The PDK used here is ASAP7 with modified .lib files: the timing, capacitance and power values were changed, while the .lef, .gds and wire RC files are unchanged. All results below are for the modified .lib, and differ from what the original PDK gives.

File: src/rtl/fft_axi_host.sv
// rtl/fft_axi_host.sv - streams one frame from source RAM to the FFT bridge and stores the results
// Optional result watchdog enabled by defining FFT_HOST_TIMEOUT_EN.
module fft_axi_host #(
  parameter int DATA_WIDTH     = 32,
  parameter int ADDR_WIDTH     = 12,
  parameter int TIMEOUT_CYCLES = 1024
) (
  input  logic                  i_clk,
  input  logic                  i_rst,
  input  logic                  i_START,
  input  logic [ADDR_WIDTH-1:0] i_SAMPLES_NUMBER,
  output logic [ADDR_WIDTH-1:0] o_SRC_ADR,
  input  logic [DATA_WIDTH-1:0] i_SRC_DATA,
  output logic                  o_ARVALID,
  output logic [DATA_WIDTH-1:0] o_ARDATA,
  input  logic                  i_ARREADY,
  input  logic                  i_AWVALID,
  input  logic [DATA_WIDTH-1:0] i_AWDATA,
  output logic                  o_AWREADY,
  output logic [ADDR_WIDTH-1:0] o_DST_ADR,
  output logic [DATA_WIDTH-1:0] o_DST_DATA,
  output logic                  o_DST_WRITE,
  output logic                  o_BUSY,
  output logic                  o_DONE,
  output logic                  o_ERROR
);

  typedef enum logic [2:0] {IDLE, SEND, WAIT_RES, RECV, DONE} state_t;

  localparam logic [ADDR_WIDTH-1:0] CNT_ONE = ADDR_WIDTH'(1);

  state_t                state, state_nx;
  logic [ADDR_WIDTH-1:0] n_reg;
  logic [ADDR_WIDTH-1:0] rd_cnt;
  logic [ADDR_WIDTH-1:0] snd_cnt;
  logic [ADDR_WIDTH-1:0] rcv_cnt;
  logic [DATA_WIDTH-1:0] ar_data;
  logic [DATA_WIDTH-1:0] skid_data;
  logic                  ar_valid;
  logic                  skid_valid;
  logic                  rd_pend;
  logic                  start_ok;
  logic                  start_run;
  logic                  drain;
  logic                  load_out;
  logic                  rd_issue;
  logic                  rx_phase;
  logic                  accept;
  logic                  snd_last;
  logic                  rcv_last;
  logic                  tmo_hit;
  logic [1:0]            occ;

  always_comb begin
    start_ok  = (state == IDLE) && i_START;
    start_run = start_ok && (i_SAMPLES_NUMBER != '0);
    drain     = ar_valid && i_ARREADY;
    load_out  = !ar_valid || drain;
    rx_phase  = (state == WAIT_RES) || (state == RECV);
    accept    = rx_phase && i_AWVALID;
    snd_last  = drain && ((snd_cnt + CNT_ONE) == n_reg);
    rcv_last  = accept && ((rcv_cnt + CNT_ONE) == n_reg);
    // words held or in flight after this cycle's drain; never exceeds two
    occ       = {1'b0, ar_valid} + {1'b0, skid_valid} + {1'b0, rd_pend} - {1'b0, drain};
    rd_issue  = (state == SEND) && (rd_cnt != n_reg) && (occ < 2'd2);
  end

  always_comb begin
    state_nx = state;
    case (state)
      IDLE:           if (i_START) state_nx = (i_SAMPLES_NUMBER == '0) ? DONE : SEND;
      SEND:           if (snd_last) state_nx = WAIT_RES;
      WAIT_RES, RECV: begin
        if (rcv_last || tmo_hit) state_nx = DONE;
        else if (accept)         state_nx = RECV;
      end
      DONE:           state_nx = IDLE;
      default:        state_nx = IDLE;
    endcase
  end

  always_ff @(posedge i_clk or posedge i_rst) begin
    if (i_rst) state <= IDLE;
    else       state <= state_nx;
  end

  // Address 0 is presented while idle, so an accepted start doubles as its read.
  always_ff @(posedge i_clk or posedge i_rst) begin
    if (i_rst) begin
      n_reg      <= '0;
      rd_cnt     <= '0;
      snd_cnt    <= '0;
      rcv_cnt    <= '0;
      rd_pend    <= 1'b0;
      ar_valid   <= 1'b0;
      ar_data    <= '0;
      skid_valid <= 1'b0;
      skid_data  <= '0;
    end else begin
      rd_pend <= rd_issue || start_run;
      if (start_ok) begin
        n_reg   <= i_SAMPLES_NUMBER;
        rd_cnt  <= start_run ? CNT_ONE : '0;
        snd_cnt <= '0;
        rcv_cnt <= '0;
      end else begin
        if (rd_issue)        rd_cnt  <= rd_cnt + CNT_ONE;
        if (state == DONE)   rd_cnt  <= '0;
        if (drain)           snd_cnt <= snd_cnt + CNT_ONE;
        if (accept)          rcv_cnt <= rcv_cnt + CNT_ONE;
      end

      if (skid_valid) begin
        if (load_out) begin
          ar_data    <= skid_data;
          ar_valid   <= 1'b1;
          skid_valid <= rd_pend;
          if (rd_pend) skid_data <= i_SRC_DATA;
        end
      end else if (rd_pend) begin
        if (load_out) begin
          ar_data  <= i_SRC_DATA;
          ar_valid <= 1'b1;
        end else begin
          skid_data  <= i_SRC_DATA;
          skid_valid <= 1'b1;
        end
      end else if (drain) begin
        ar_valid <= 1'b0;
      end
    end
  end

`ifdef FFT_HOST_TIMEOUT_EN
  localparam int TMO_W = $clog2(TIMEOUT_CYCLES + 1);

  logic [TMO_W-1:0] tmo_cnt;
  logic             err_q;

  assign tmo_hit = rx_phase && !accept && (tmo_cnt == TMO_W'(TIMEOUT_CYCLES - 1));

  always_ff @(posedge i_clk or posedge i_rst) begin
    if (i_rst) begin
      tmo_cnt <= '0;
      err_q   <= 1'b0;
    end else begin
      if (!rx_phase || accept) tmo_cnt <= '0;
      else                     tmo_cnt <= tmo_cnt + TMO_W'(1);
      if (start_ok)     err_q <= 1'b0;
      else if (tmo_hit) err_q <= 1'b1;
    end
  end

  assign o_ERROR = err_q;
`else
  assign tmo_hit = 1'b0;
  assign o_ERROR = 1'b0;
`endif

  assign o_SRC_ADR   = rd_cnt;
  assign o_ARVALID   = ar_valid;
  assign o_ARDATA    = ar_data;
  assign o_AWREADY   = rx_phase;
  assign o_DST_ADR   = rcv_cnt;
  assign o_DST_DATA  = accept ? i_AWDATA : '0;
  assign o_DST_WRITE = accept;
  assign o_BUSY      = (state != IDLE);
  assign o_DONE      = (state == DONE);

endmodule

File: config.mk
export PLATFORM = asap7
export DESIGN_NAME = fft_axi_host
export DESIGN_NICKNAME = d
export VERILOG_FILES = /design/src/rtl/fft_axi_host.sv
export SDC_FILE = /design/constraint.sdc
export NUM_CORES = 1
export LEC_CHECK = 0
export BC_NLDM_LIB_FILES = /design/modified/asap7sc7p5t_AO_RVT_FF_nldm_211120.lib /design/modified/asap7sc7p5t_INVBUF_RVT_FF_nldm_220122.lib /design/modified/asap7sc7p5t_OA_RVT_FF_nldm_211120.lib /design/modified/asap7sc7p5t_SIMPLE_RVT_FF_nldm_211120.lib /design/modified/asap7sc7p5t_SEQ_RVT_FF_nldm_220123.lib
export BUFFER_PORTS_ARGS = -buffer_cell BUFx2_ASAP7_75t_R
export CORE_AREA = 1 1 15.6 19.4
export CORNER = BC
export DETAILED_ROUTE_END_ITERATION = 6
export DIE_AREA = 0 0 16.6 20.4
export HOLD_SLACK_MARGIN = 6.0
export PLACE_DENSITY_LB_ADDON = 0.2
export SETUP_SLACK_MARGIN = 10.0
export SYNTH_ARGS = -nofsm -noshare
export SYNTH_HDL_FRONTEND = slang
export SYNTH_SLANG_ARGS = --single-unit
File: constraint.sdc
# times in ps, capacitances in fF
create_clock -name i_clk -period 920 [get_ports i_clk]
set_input_delay 46 -clock i_clk [delete_from_list [all_inputs] [get_ports i_clk]]
set_output_delay 46 -clock i_clk [all_outputs]
set_load 2 [all_outputs]
File: asap7_excerpts/config.mk
# Excerpt of asap7/config.mk
# The design's config.mk overrides what is set with ?=.
export DONT_USE_CELLS          = *x1p*_ASAP7* *xp*_ASAP7*
export DONT_USE_CELLS          += SDF* ICG*
export MIN_ROUTING_LAYER       ?= M2
export MIN_CLK_ROUTING_LAYER   ?= M4
export MAX_ROUTING_LAYER       ?= M7
File: asap7_excerpts/tech.lef
# Excerpt of asap7/lef/asap7_tech_1x_201209.lef
LAYER M2
  TYPE ROUTING ;
  DIRECTION HORIZONTAL ;
  WIDTH 0.018 ;
  PITCH 0.045 0.036 ;
END M2
LAYER M3
  TYPE ROUTING ;
  DIRECTION VERTICAL ;
  PITCH 0.036 ;
  WIDTH 0.018 ;
END M3
LAYER M4
  TYPE ROUTING ;
  DIRECTION HORIZONTAL ;
  PITCH 0.048 ;
  WIDTH 0.024 ;
END M4
LAYER M5
  TYPE ROUTING ;
  DIRECTION VERTICAL ;
  PITCH 0.048 ;
  WIDTH 0.024 ;
END M5
LAYER M6
  TYPE ROUTING ;
  DIRECTION HORIZONTAL ;
  PITCH 0.064 ;
  WIDTH 0.032 ;
END M6
LAYER M7
  TYPE ROUTING ;
  DIRECTION VERTICAL ;
  PITCH 0.064 ;
  WIDTH 0.032 ;
  TYPE ROUTING ;
  DIRECTION VERTICAL ;
END M7
# Excerpt of asap7/lef/asap7sc7p5t_28_R_1x_220121a.lef
SITE asap7sc7p5t
  CLASS CORE ;
  SIZE 0.054 BY 0.270 ;
END asap7sc7p5t
File: asap7_excerpts/setRC.tcl
# Excerpt of asap7/setRC.tcl
# kohm/um and fF/um, for estimates until the routed wires are extracted.
set_layer_rc -layer M2 -resistance 4.62311E-02 -capacitance 1.84542E-01
set_layer_rc -layer M3 -resistance 3.63251E-02 -capacitance 1.53955E-01
set_layer_rc -layer M4 -resistance 2.03083E-02 -capacitance 1.89434E-01
set_layer_rc -layer M5 -resistance 1.93005E-02 -capacitance 1.71593E-01
set_layer_rc -layer M6 -resistance 1.18619E-02 -capacitance 1.76146E-01
set_layer_rc -layer M7 -resistance 1.25311E-02 -capacitance 1.47030E-01
set_wire_rc -signal -resistance 3.23151E-02 -capacitance 1.73323E-01
set_wire_rc -clock -resistance 5.13971E-02 -capacitance 1.44549E-01
File: asap7_excerpts/modified/cells.lib
/* Modified .lib (not the original ASAP7 values) */
/* Excerpt of the modified library that the flow read. Cells: for some kinds of gate, the type with
   the most instances after synthesis. It also covers part of the worst setup path after synthesis.
   Delay tables are given for some arcs of that path, cut to the rows and columns near its slews and
   loads. The other tables are samples, cut to their first index points. Units and nominal
   conditions, the same in each file, are given once. Everything else is left out. */
/* /design/modified/asap7sc7p5t_AO_RVT_FF_nldm_211120.lib (modified) */
library (asap7sc7p5t_AO_RVT_FF_nldm_211120) {
  delay_model : table_lookup;
  capacitive_load_unit (1,ff);
  leakage_power_unit : "1pW";
  time_unit : "1ps";
  voltage_unit : "1V";
  input_threshold_pct_fall : 50;
  input_threshold_pct_rise : 50;
  nom_voltage : 0.77;
  output_threshold_pct_fall : 50;
  output_threshold_pct_rise : 50;
  slew_lower_threshold_pct_fall : 10;
  slew_lower_threshold_pct_rise : 10;
  slew_upper_threshold_pct_fall : 90;
  slew_upper_threshold_pct_rise : 90;
  lu_table_template (delay_template_7x7_x1) {
    variable_1 : input_net_transition;
    variable_2 : total_output_net_capacitance;
  }
  cell (AO21x1_ASAP7_75t_R) {
    area : 0.08748;
    leakage_power () {
      value : 128.764;
    }
    pin (Y) {
      direction : output;
      function : "(A1 * A2) + (B)";
      max_capacitance : 46.08;
      timing () {
        related_pin : "A1";
        timing_sense : positive_unate;
        timing_type : combinational;
        cell_rise (delay_template_7x7_x1) {
          index_1 ("5, 10, 20");
          index_2 ("0.72, 1.44, 2.88");
          values ( \
            "11.9363, 14.1383, 18.0824", \
            "12.7862, 14.9918, 18.9307", \
            "14.1934, 16.4394, 20.4201" \
          );
        }
      }
    }
    pin (A1) {
      direction : input;
      capacitance : 0.545607;
    }
    pin (A2) {
      direction : input;
      capacitance : 0.558072;
    }
    pin (B) {
      direction : input;
      capacitance : 0.558327;
    }
  }
}
/* /design/modified/asap7sc7p5t_INVBUF_RVT_FF_nldm_220122.lib (modified) */
library (asap7sc7p5t_INVBUF_RVT_FF_nldm_211120) {
  lu_table_template (delay_template_7x7_x1) {
    variable_1 : input_net_transition;
    variable_2 : total_output_net_capacitance;
  }
  cell (BUFx2_ASAP7_75t_R) {
    area : 0.0729;
    leakage_power () {
      value : 100.025;
    }
    pin (Y) {
      direction : output;
      function : "A";
      max_capacitance : 92.16;
      timing () {
        related_pin : "A";
        timing_sense : positive_unate;
        timing_type : combinational;
        cell_fall (delay_template_7x7_x1) {
          index_1 ("5, 10");
          index_2 ("2.88, 5.76, 11.52, 23.04");
          values ( \
            "16.5418, 20.5863, 27.9448, 42.211", \
            "18.2798, 22.2932, 29.6495, 43.9315" \
          );
        }
      }
    }
    pin (A) {
      direction : input;
      capacitance : 0.594353;
    }
  }
  cell (INVx1_ASAP7_75t_R) {
    area : 0.04374;
    leakage_power () {
      value : 29.0284;
    }
    pin (Y) {
      direction : output;
      function : "!A";
      max_capacitance : 46.08;
      timing () {
        related_pin : "A";
        timing_sense : negative_unate;
        timing_type : combinational;
        cell_fall (delay_template_7x7_x1) {
          index_1 ("10, 20, 40");
          index_2 ("0.72, 1.44, 2.88");
          values ( \
            "9.10206, 12.2225, 17.5093", \
            "11.4598, 15.6467, 22.1127", \
            "14.4006, 20.0457, 28.7892" \
          );
        }
      }
    }
    pin (A) {
      direction : input;
      capacitance : 0.772599;
    }
  }
}
/* /design/modified/asap7sc7p5t_OA_RVT_FF_nldm_211120.lib (modified) */
library (asap7sc7p5t_OA_RVT_FF_nldm_211120) {
  lu_table_template (delay_template_7x7_x1) {
    variable_1 : input_net_transition;
    variable_2 : total_output_net_capacitance;
  }
  power_lut_template (power_template_7x7_x1) {
    variable_1 : input_transition_time;
    variable_2 : total_output_net_capacitance;
  }
  cell (OA21x2_ASAP7_75t_R) {
    area : 0.10206;
    leakage_power () {
      value : 153.911;
    }
    pin (Y) {
      direction : output;
      function : "(A1 * B) + (A2 * B)";
      max_capacitance : 92.16;
      timing () {
        related_pin : "A1";
        timing_sense : positive_unate;
        timing_type : combinational;
        cell_rise (delay_template_7x7_x1) {
          index_1 ("5, 10, 20");
          index_2 ("1.44, 2.88, 5.76");
          values ( \
            "14.9911, 17.4166, 21.5714", \
            "16.3919, 18.818, 22.9695", \
            "19.0775, 21.4786, 25.6217" \
          );
        }
      }
      internal_power () {
        related_pin : "B";
        when : "(!A1 * A2)";
        rise_power (power_template_7x7_x1) {
          index_1 ("5, 10");
          index_2 ("1.44, 2.88");
          values ( \
            "0.252054, 0.263718", \
            "0.245205, 0.256095" \
          );
        }
      }
    }
    pin (A1) {
      direction : input;
      capacitance : 0.525603;
    }
    pin (A2) {
      direction : input;
      capacitance : 0.551216;
    }
    pin (B) {
      direction : input;
      capacitance : 0.540873;
    }
  }
}
/* /design/modified/asap7sc7p5t_SIMPLE_RVT_FF_nldm_211120.lib (modified) */
library (asap7sc7p5t_SIMPLE_RVT_FF_nldm_250407) {
  lu_table_template (delay_template_7x7) {
    variable_1 : input_net_transition;
    variable_2 : total_output_net_capacitance;
  }
  power_lut_template (power_template_7x7) {
    variable_1 : input_transition_time;
    variable_2 : total_output_net_capacitance;
  }
  cell (AND2x2_ASAP7_75t_R) {
    area : 0.08748;
    cell_leakage_power : 106.012;
    leakage_power () {
      value : 106.012;
    }
    pin (Y) {
      direction : output;
      function : "(A * B)";
      max_capacitance : 92.16;
      timing () {
        related_pin : "B";
        timing_sense : positive_unate;
        timing_type : combinational;
        cell_rise (delay_template_7x7) {
          index_1 ("20, 40, 80");
          index_2 ("1.44, 2.88");
          values ( \
            "24.6497, 27.9486", \
            "29.304, 32.6696", \
            "35.3588, 38.7861" \
          );
        }
      }
    }
    pin (A) {
      direction : input;
      capacitance : 0.548561;
    }
    pin (B) {
      direction : input;
      capacitance : 0.559701;
    }
  }
  cell (MAJx2_ASAP7_75t_R) {
    area : 0.13122;
    cell_leakage_power : 172.098;
    leakage_power () {
      value : 172.098;
    }
    pin (Y) {
      direction : output;
      function : "(A * B) + (A * C) + (B * C)";
      max_capacitance : 92.16;
      timing () {
        related_pin : "A";
        timing_sense : positive_unate;
        timing_type : combinational;
        cell_rise (delay_template_7x7) {
          index_1 ("5, 10");
          index_2 ("1.44, 2.88, 5.76");
          values ( \
            "16.5783, 19.1432, 23.531", \
            "18.0192, 20.5801, 24.9572" \
          );
        }
      }
    }
    pin (A) {
      direction : input;
      capacitance : 0.587479;
    }
    pin (B) {
      direction : input;
      capacitance : 1.11312;
    }
    pin (C) {
      direction : input;
      capacitance : 0.958583;
    }
  }
  cell (NAND2x1_ASAP7_75t_R) {
    area : 0.08748;
    cell_leakage_power : 125.599;
    leakage_power () {
      value : 125.599;
    }
    pin (Y) {
      direction : output;
      function : "(!A) + (!B)";
      max_capacitance : 46.08;
      timing () {
        related_pin : "A";
        timing_sense : negative_unate;
        timing_type : combinational;
        cell_rise (delay_template_7x7) {
          index_1 ("5, 10");
          index_2 ("0.72, 1.44");
          values ( \
            "9.92632, 12.4892", \
            "12.0243, 14.6025" \
          );
        }
      }
    }
    pin (A) {
      direction : input;
      capacitance : 1.28399;
    }
    pin (B) {
      direction : input;
      capacitance : 1.28585;
    }
  }
  cell (NOR2x1_ASAP7_75t_R) {
    area : 0.08748;
    cell_leakage_power : 63.3046;
    leakage_power () {
      value : 63.3046;
    }
    pin (Y) {
      direction : output;
      function : "(!A * !B)";
      max_capacitance : 46.08;
      timing () {
        related_pin : "A";
        timing_sense : negative_unate;
        timing_type : combinational;
        cell_rise (delay_template_7x7) {
          index_1 ("5, 10, 20");
          index_2 ("0.72, 1.44, 2.88");
          values ( \
            "8.92376, 11.4083, 16.2677", \
            "10.5267, 13.0905, 17.9742", \
            "12.5917, 15.6485, 21.0751" \
          );
        }
      }
      internal_power () {
        related_pin : "B";
        rise_power (power_template_7x7) {
          index_1 ("5, 10");
          index_2 ("0.72, 1.44");
          values ( \
            "0.565294, 0.578358", \
            "0.550769, 0.561603" \
          );
        }
      }
    }
    pin (A) {
      direction : input;
      capacitance : 1.30733;
    }
    pin (B) {
      direction : input;
      capacitance : 1.32503;
    }
  }
  cell (OR2x2_ASAP7_75t_R) {
    area : 0.08748;
    cell_leakage_power : 153.791;
    leakage_power () {
      value : 153.791;
    }
    pin (Y) {
      direction : output;
      function : "(A) + (B)";
      max_capacitance : 92.16;
    }
    pin (A) {
      direction : input;
      capacitance : 0.562637;
    }
    pin (B) {
      direction : input;
      capacitance : 0.560601;
    }
  }
  cell (OR3x1_ASAP7_75t_R) {
    area : 0.08748;
    pin (Y) {
      direction : output;
      function : "(A) + (B) + (C)";
      max_capacitance : 46.08;
      timing () {
        related_pin : "A";
        timing_sense : positive_unate;
        timing_type : combinational;
        cell_fall (delay_template_7x7) {
          index_1 ("5, 10, 20, 40");
          index_2 ("0.72, 1.44");
          values ( \
            "16.1992, 18.5072", \
            "17.3075, 19.6069", \
            "19.8711, 22.1685", \
            "23.8799, 26.2553" \
          );
        }
      }
    }
    pin (A) {
      direction : input;
      capacitance : 0.640621;
    }
    pin (B) {
      direction : input;
      capacitance : 0.600923;
    }
    pin (C) {
      direction : input;
      capacitance : 0.633343;
    }
  }
  cell (TIEHIx1_ASAP7_75t_R) {
    area : 0.04374;
    cell_leakage_power : 0.752416;
    leakage_power () {
      value : 0.752416;
    }
    pin (H) {
      direction : output;
      function : "1";
    }
  }
  cell (XNOR2x2_ASAP7_75t_R) {
    area : 0.16038;
    cell_leakage_power : 214.567;
    leakage_power () {
      value : 214.567;
    }
    pin (Y) {
      direction : output;
      function : "(A * B) + (!A * !B)";
      max_capacitance : 92.16;
      timing () {
        related_pin : "A";
        timing_sense : non_unate;
        timing_type : combinational;
        cell_rise (delay_template_7x7) {
          index_1 ("5, 10, 20");
          index_2 ("1.44, 2.88");
          values ( \
            "27.9927, 31.0536", \
            "29.5524, 32.6207", \
            "32.2824, 35.3468" \
          );
        }
      }
    }
    pin (A) {
      direction : input;
      capacitance : 1.34198;
    }
    pin (B) {
      direction : input;
      capacitance : 1.25778;
    }
  }
}
/* /design/modified/asap7sc7p5t_SEQ_RVT_FF_nldm_220123.lib (modified) */
library (asap7sc7p5t_SEQ_RVT_FF_nldm_220123) {
  lu_table_template (delay_template_7x7) {
    variable_1 : input_net_transition;
    variable_2 : total_output_net_capacitance;
  }
  power_lut_template (passive_power_template_7x1) {
    variable_1 : input_transition_time;
  }
  cell (DFFASRHQNx1_ASAP7_75t_R) {
    area : 0.37908;
    leakage_power () {
      value : 299.353;
    }
    pin (QN) {
      direction : output;
      function : "IQN";
      max_capacitance : 46.08;
      timing () {
        related_pin : "CLK";
        timing_sense : non_unate;
        timing_type : rising_edge;
        cell_rise (delay_template_7x7) {
          index_1 ("5, 10, 20");
          index_2 ("2.88, 5.76");
          values ( \
            "41.6749, 50.3851", \
            "43.0501, 51.7585", \
            "45.487, 54.1981" \
          );
        }
      }
    }
    pin (CLK) {
      direction : input;
      capacitance : 0.4629;
      internal_power () {
        when : "(!D * !RESETN * !SETN * !QN)";
        rise_power (passive_power_template_7x1) {
          index_1 ("5, 10, 20");
          values ( \
            "0.357915, 0.352736, 0.34772" \
          );
        }
      }
    }
    pin (D) {
      direction : input;
      capacitance : 0.573555;
    }
    pin (RESETN) {
      direction : input;
      capacitance : 0.738676;
    }
    pin (SETN) {
      direction : input;
      capacitance : 1.0713;
    }
    ff (IQN,IQNN) {
      clear : "!SETN";
      clocked_on : "CLK";
      next_state : "!D";
      preset : "!RESETN";
    }
  }
}
# results with the modified .lib
* Word-level counts from Yosys, hierarchy flattened
Index checks and enable logic that the tools add are counted.
** Word-level totals
- Register bits :: 118
- Latch bits :: 0
- Memory bits (writable) :: 0
- Bits in read-only memories :: 0
- Output and inout bits :: 94
- Logic and storage cells :: 87
- Memories :: 0
** Operators by class
- Add/sub/neg operators :: 6
- $mul :: 0
- Divide/modulo/power cells :: 0
- Magnitude comparators :: 1
- Equal/unequal tests :: 13
- Shift operators :: 0
- Mux-type cells :: 32
- Bitwise logic cells :: 0
- Reduce and logical (&&, ||, !) cells :: 25
** Operators with widths (number)
- two-way mux 32 bit :: 10
- two-way mux 12 bit :: 7
- adder 12 x 1 -> 12 bit, second input constant :: 3
- == test 12 bit :: 2
- two-way mux 3 bit :: 5
- zero test 12 bit :: 1
- != test 12 bit :: 1
- nonzero test 12 bit :: 1
- two-way mux 1 bit :: 9
- one-hot mux 3 bit (3 select lines) :: 1
- nonzero test 3 bit :: 3
- logical AND 1 bit :: 8
- != test 2 bit, second input constant :: 4
- == test 3 x 2 -> 1 bit, second input constant :: 2
- nonzero test 2 bit :: 3
- AND reduction 4 bit :: 1
- == test 3 x 1 -> 1 bit, second input constant :: 1
- == test 3 bit, second input constant :: 1
- zero test 3 bit :: 1
- logical OR 1 bit :: 3
- != test 3 bit, second input constant :: 1
- AND reduction 3 bit :: 1
- adder 1 x 1 -> 2 bit :: 1
- adder 2 x 1 -> 2 bit :: 1
- other kinds (6) :: 6

* Logic depth before layout (Yosys ltp)
- Depth after elaboration :: 8
- Depth in mapped cells :: 9

* Worst setup path before layout
OpenSTA, ideal clock, no wires.
- Kind :: reg-to-output
- Start :: register state[2]
- End :: output port o_DST_DATA[22]
- Data arrival time :: 196.0 ps
- Data required time :: 874.0 ps
- Slack :: 678.0 ps
- Cell stages (with the launch flop) :: 8
- Path buffers :: 3
- Cell sequence :: DFFASRHQNx1 -> INVx1 -> OR3x1 -> BUFx2 -> INVx1 -> BUFx2 -> BUFx2 -> AND2x2
** On the way
- Cells in the longest elaborated chain, start to end :: 4
** RTL lines
- from (decl) :: line 32 : state_t state, state_nx;
- from (signal assigned) :: line 84 : else state <= state_nx;
- == test 3 x 2 -> 1 bit :: line 59 : rx_phase = (state == WAIT_RES) || (state == RECV);
- logical OR 1 bit (*) :: line 59
- logical AND 1 bit (*) :: line 60 : accept = rx_phase && i_AWVALID;
- via o_DST_WRITE :: line 22 : output logic o_DST_WRITE,
- two-way mux 32 bit (*) :: line 165 : assign o_DST_DATA = accept ? i_AWDATA : '0;
- to (decl) :: line 21 : output logic [DATA_WIDTH-1:0] o_DST_DATA,
The timed path passes the listed nets; every way through them passes the cells marked *.

* Worst setup path after layout
- Start :: register state[2]
- End :: output port o_DST_DATA[31]
** On the way
- Cells in the longest elaborated chain, start to end :: 4
** RTL lines (line)
- == test 3 x 2 -> 1 bit :: 59
- logical OR 1 bit (*) :: 59
- logical AND 1 bit (*) :: 60
- two-way mux 32 bit (*) :: 165
Every way passes the cells marked *; elsewhere a longest branch is shown, timed or not.

* Use of the excerpt's cells after synthesis
** Cells by type
- DFFASRHQNx1 :: number 118, total area 44.731 um2
- INVx1 :: number 76, total area 3.324 um2
- NOR2x1 :: number 71, total area 6.211 um2
- OA21x2 :: number 54, total area 5.511 um2
- NAND2x1 :: number 54, total area 4.724 um2
- AO21x1 :: number 45, total area 3.937 um2
- AND2x2 :: number 44, total area 3.849 um2
- BUFx2 :: number 36, total area 2.624 um2
- XNOR2x2 :: number 32, total area 5.132 um2
- OR2x2 :: number 21, total area 1.837 um2
- OR3x1 :: number 17, total area 1.487 um2
- MAJx2 :: number 1, total area 0.131 um2
- TIEHIx1 :: number 1, total area 0.044 um2
- types not in the excerpt (29) :: number 168, total area 20.733 um2
- total :: number 738, total area 104.276 um2

* Slew, load and delay along the worst setup path after synthesis
OpenSTA, ideal clock, no wires.
** Launch
- Kind :: reg-to-output
- Clock arrival at the launching flip-flop :: 0.0 ps
** Arc by arc
- DFFASRHQNx1 :: timing arc CLK to QN, edge in and out rise to rise, input transition 0.0 ps, output load 3.07 fF, cell delay 40.9 ps, output arrival 40.9 ps
- INVx1 :: timing arc A to Y, edge in and out rise to fall, input transition 25.7 ps, output load 1.27 fF, cell delay 15.8 ps, output arrival 56.7 ps
- OR3x1 :: timing arc A to Y, edge in and out fall to fall, input transition 19.1 ps, output load 0.59 fF, cell delay 19.2 ps, output arrival 75.9 ps
- BUFx2 :: timing arc A to Y, edge in and out fall to fall, input transition 7.5 ps, output load 7.65 fF, cell delay 23.9 ps, output arrival 99.8 ps
- INVx1 :: timing arc A to Y, edge in and out fall to rise, input transition 23.1 ps, output load 1.15 fF, cell delay 16.9 ps, output arrival 116.7 ps
- BUFx2 :: timing arc A to Y, edge in and out rise to rise, input transition 20.2 ps, output load 5.84 fF, cell delay 25.1 ps, output arrival 141.7 ps
- BUFx2 :: timing arc A to Y, edge in and out rise to rise, input transition 21.6 ps, output load 7.03 fF, cell delay 27.0 ps, output arrival 168.8 ps
- AND2x2 :: timing arc B to Y, edge in and out rise to rise, input transition 25.3 ps, output load 2.00 fF, cell delay 27.2 ps, output arrival 196.0 ps
** End of the path
- Data arrival time :: 196.0 ps
- Data required time :: 874.0 ps
- Slack :: 678.0 ps

# results with the modified .lib
==> reports/results.ini <==
[worst_setup_path]
worst_ep_required_time_ps=874
criticalPathCategory=flop to output pin
rrSetupSlack_ps=579
reg2reg_depth=6
crit_fanout=40
cp-endpoint=o_DST_DATA[31]
crit_path_end_kind=output pin
rr_startpoint=skid_valid
startpoint=state[2]
cp-start-kind=flop
worstReg2RegEnd=skid_data[24]
worstPathArrival_ps=324

[clock_tree]
clkTransAtPathRegs_ps=12
cts_tree=built
root_buffer=BUFx4
cts_setup_buffers=0
htree_levels=4
clock-sinks=118
cts_max_path_buffers=2
cts_resized=0
clk_latency_ps=67
cts_buffers=17

[sta]
fin_ws_ps=550
relSlewSlack_pct=28.7
finalHoldViolCount=0
clock.fmax_mhz=2700
fin_crit_sh_pct=40.2
slew_violations=0
clock_skew_ps=4.70
worstMarginPinSlew_ps=228
setup-tns-final_ps=0
fin_crit_ps=370
rsz0062_at_grt=no
setup_viol=0

[grt]
grt.total_usage_pct=7.89
grt_pass1_vias=6960
grt_start_max_net_pins=68
grt_pass1_wl_um=3440
overflow=0

[pwr]
combPwrFrac_pct=42.3
internal-power_uw=894
p_leak_nw=97.9
power.density_mw_per_mm2=9670
switching_share_pct=31.0
peakVddDrop_v=0.00250
pwr-share-clk_pct=23.5
power_switching_uw=401
p_seq_share_pct=34.2

[synthesis]
synthTopCellsByCount=DFFASRHQNx1, INVx1, NOR2x1
syn_area_um2=104
syn_avg_cell_area_um2=0.141
ys_async_sr_fraction_pct=100
synth_top_cell_area_share_pct=42.9
synth.most_common_cell=DFFASRHQNx1
synthCells=738
synth_comb_area_leader=simple AND/OR/NAND/NOR gates
synthXorXnorAreaFrac_pct=8.03
synthTopCellsByArea=DFFASRHQNx1, NOR2x1, OA21x2
synth-simple-area-share_pct=23.2
synth_compound_area_share_pct=18.0
synth-seq-cells=118
synth_top_area_cell=DFFASRHQNx1
seq_area_frac_synth_pct=42.9
ys_warn_count=1
synthFlopType=DFFASRHQNx1
yosysUniqueCellTypes=42
synth-adder-area-share_pct=0.126

[final_layout]
drive_gt1_share_pct=44.2
final_util_pct=51.0
nets=1167
area_growth_pct=28.4
fin_cells=1233
insertedDiodeCount=0

[routing]
vias_per_cell=6.22
m3WireLength_um=1110
vias=7673
antenna_left=0
drt_first_pass_iters=3
drc=0
routedLengthm2_um=844
drt_iter0_drc=105
routed-wl-m4_um=145
wirelength_um=2230
avgRoutedWirePerCell_um=1.81

[place]
place_hpwl_um=1610
pre_cts_ws_ps=573
place_inst=1118
place_congestion=0.529
port_buffers=173

[floorplan]
core_um2=263
initial_core_util_pct=39.7
die_area_um2=339
dieWidth_um=16.6
ioPinCount=175
rows=67
die_h_um=20.4

[job]
drv_cap=0

[outcome]
status=finished, final reports clean

[min_path]
holdPathStages=3
min_path_type=input port to flop

stage by stage:
step	power (mW)	hold WS [ps]	instance area, um2
3_3_place_gp	0.980	42.8	122
4_1_cts	1.30	6.78	132
5_1_grt	1.34	6.02	134
3_5_place_dp	0.986	42.7	122
2_1_floorplan	0.910	41.0	109
6_report	1.29	8.03	134
worst min path at each step:
stage / start / endpoint
finish: i_SRC_DATA[30] / skid_data[30]
floorplan: o_SRC_ADR[2] / o_SRC_ADR[2]
global placement: o_SRC_ADR[2] / o_SRC_ADR[2]
detailed placement: o_SRC_ADR[2] / o_SRC_ADR[2]
CTS: i_SRC_DATA[4] / skid_data[4]
global route: i_SRC_DATA[14] / skid_data[14]
critical path, cell delays in order (launching register included):
cell	delay (ps)
DFFASRHQNx1	45
INVx1	18
OR3x1	40
INVx1	47
BUFx3	45
AND2x2	33
BUFx2	18
layout by cell type (no fill, tap or decap), drive strengths merged, types with 7 or more instances in the layout:
master     Yosys  routed
BUF           50     284
DFFASRHQN    118     118
TIEHI          1     118
INV           76      86
NOR2          71      71
NAND2         54      54
OA21          54      54
AO21          45      45
AND2          44      44
AOI21         35      35
XNOR2         34      34
OR2           22      22
OAI21         21      21
OR3           21      21
AND3          20      20
XOR2          18      18
OR4           13      13
OR5           11      11
OA211          7       7
per-layer routing:
| layer | up-vias | track usage, % | part of all wire (%) |
|---|---|---|---|
| M7 | - | 0 | 0 |
| M6 | 0 | 0 | 0 |
| M5 | 0 | 3.03 | 6.0 |
| M4 | 133 | 2.86 | 6.5 |
| M3 | 358 | 16.0 | 50 |
| M2 | 4197 | 16.8 | 38 |
| M1 | 2985 | - | - |
power groups by stage:
stage	Clock (mW)	Sequential [mW]	Combinational, mW
after floorplan	0	0.422	0.488
after global placement	0	0.448	0.532
final	0.305	0.443	0.548
after CTS	0.307	0.443	0.547
after global routing	0.314	0.450	0.572
after detailed placement	0	0.447	0.539
layout make-up:
cell class                      count  area [um2]
Clock buffer                       22        5.09
Clock inverter                     10       0.714
Fill cell                        1415         129
Inverter                           76        3.37
Multi-Input combinational cell    492        51.5
Sequential cell                   118        44.7
Tap cell                          134        3.91
Tie cell                          119        5.21
Timing Repair Buffer              262        19.4
kinds of logic after synthesis:
family / after synthesis
compound gates: 175
buf+inv: 126
flops: 118
xor+xnor: 52
fa+ha+maj: 1
other cells: 2
simple gates: 264
timing repair:
item	4_1_cts	5_1_grt
hold buffers	54	29
endpoints found under the setup margin	0	0
hold endpoints to repair	61	29
(Power assumes the default switching activity.)
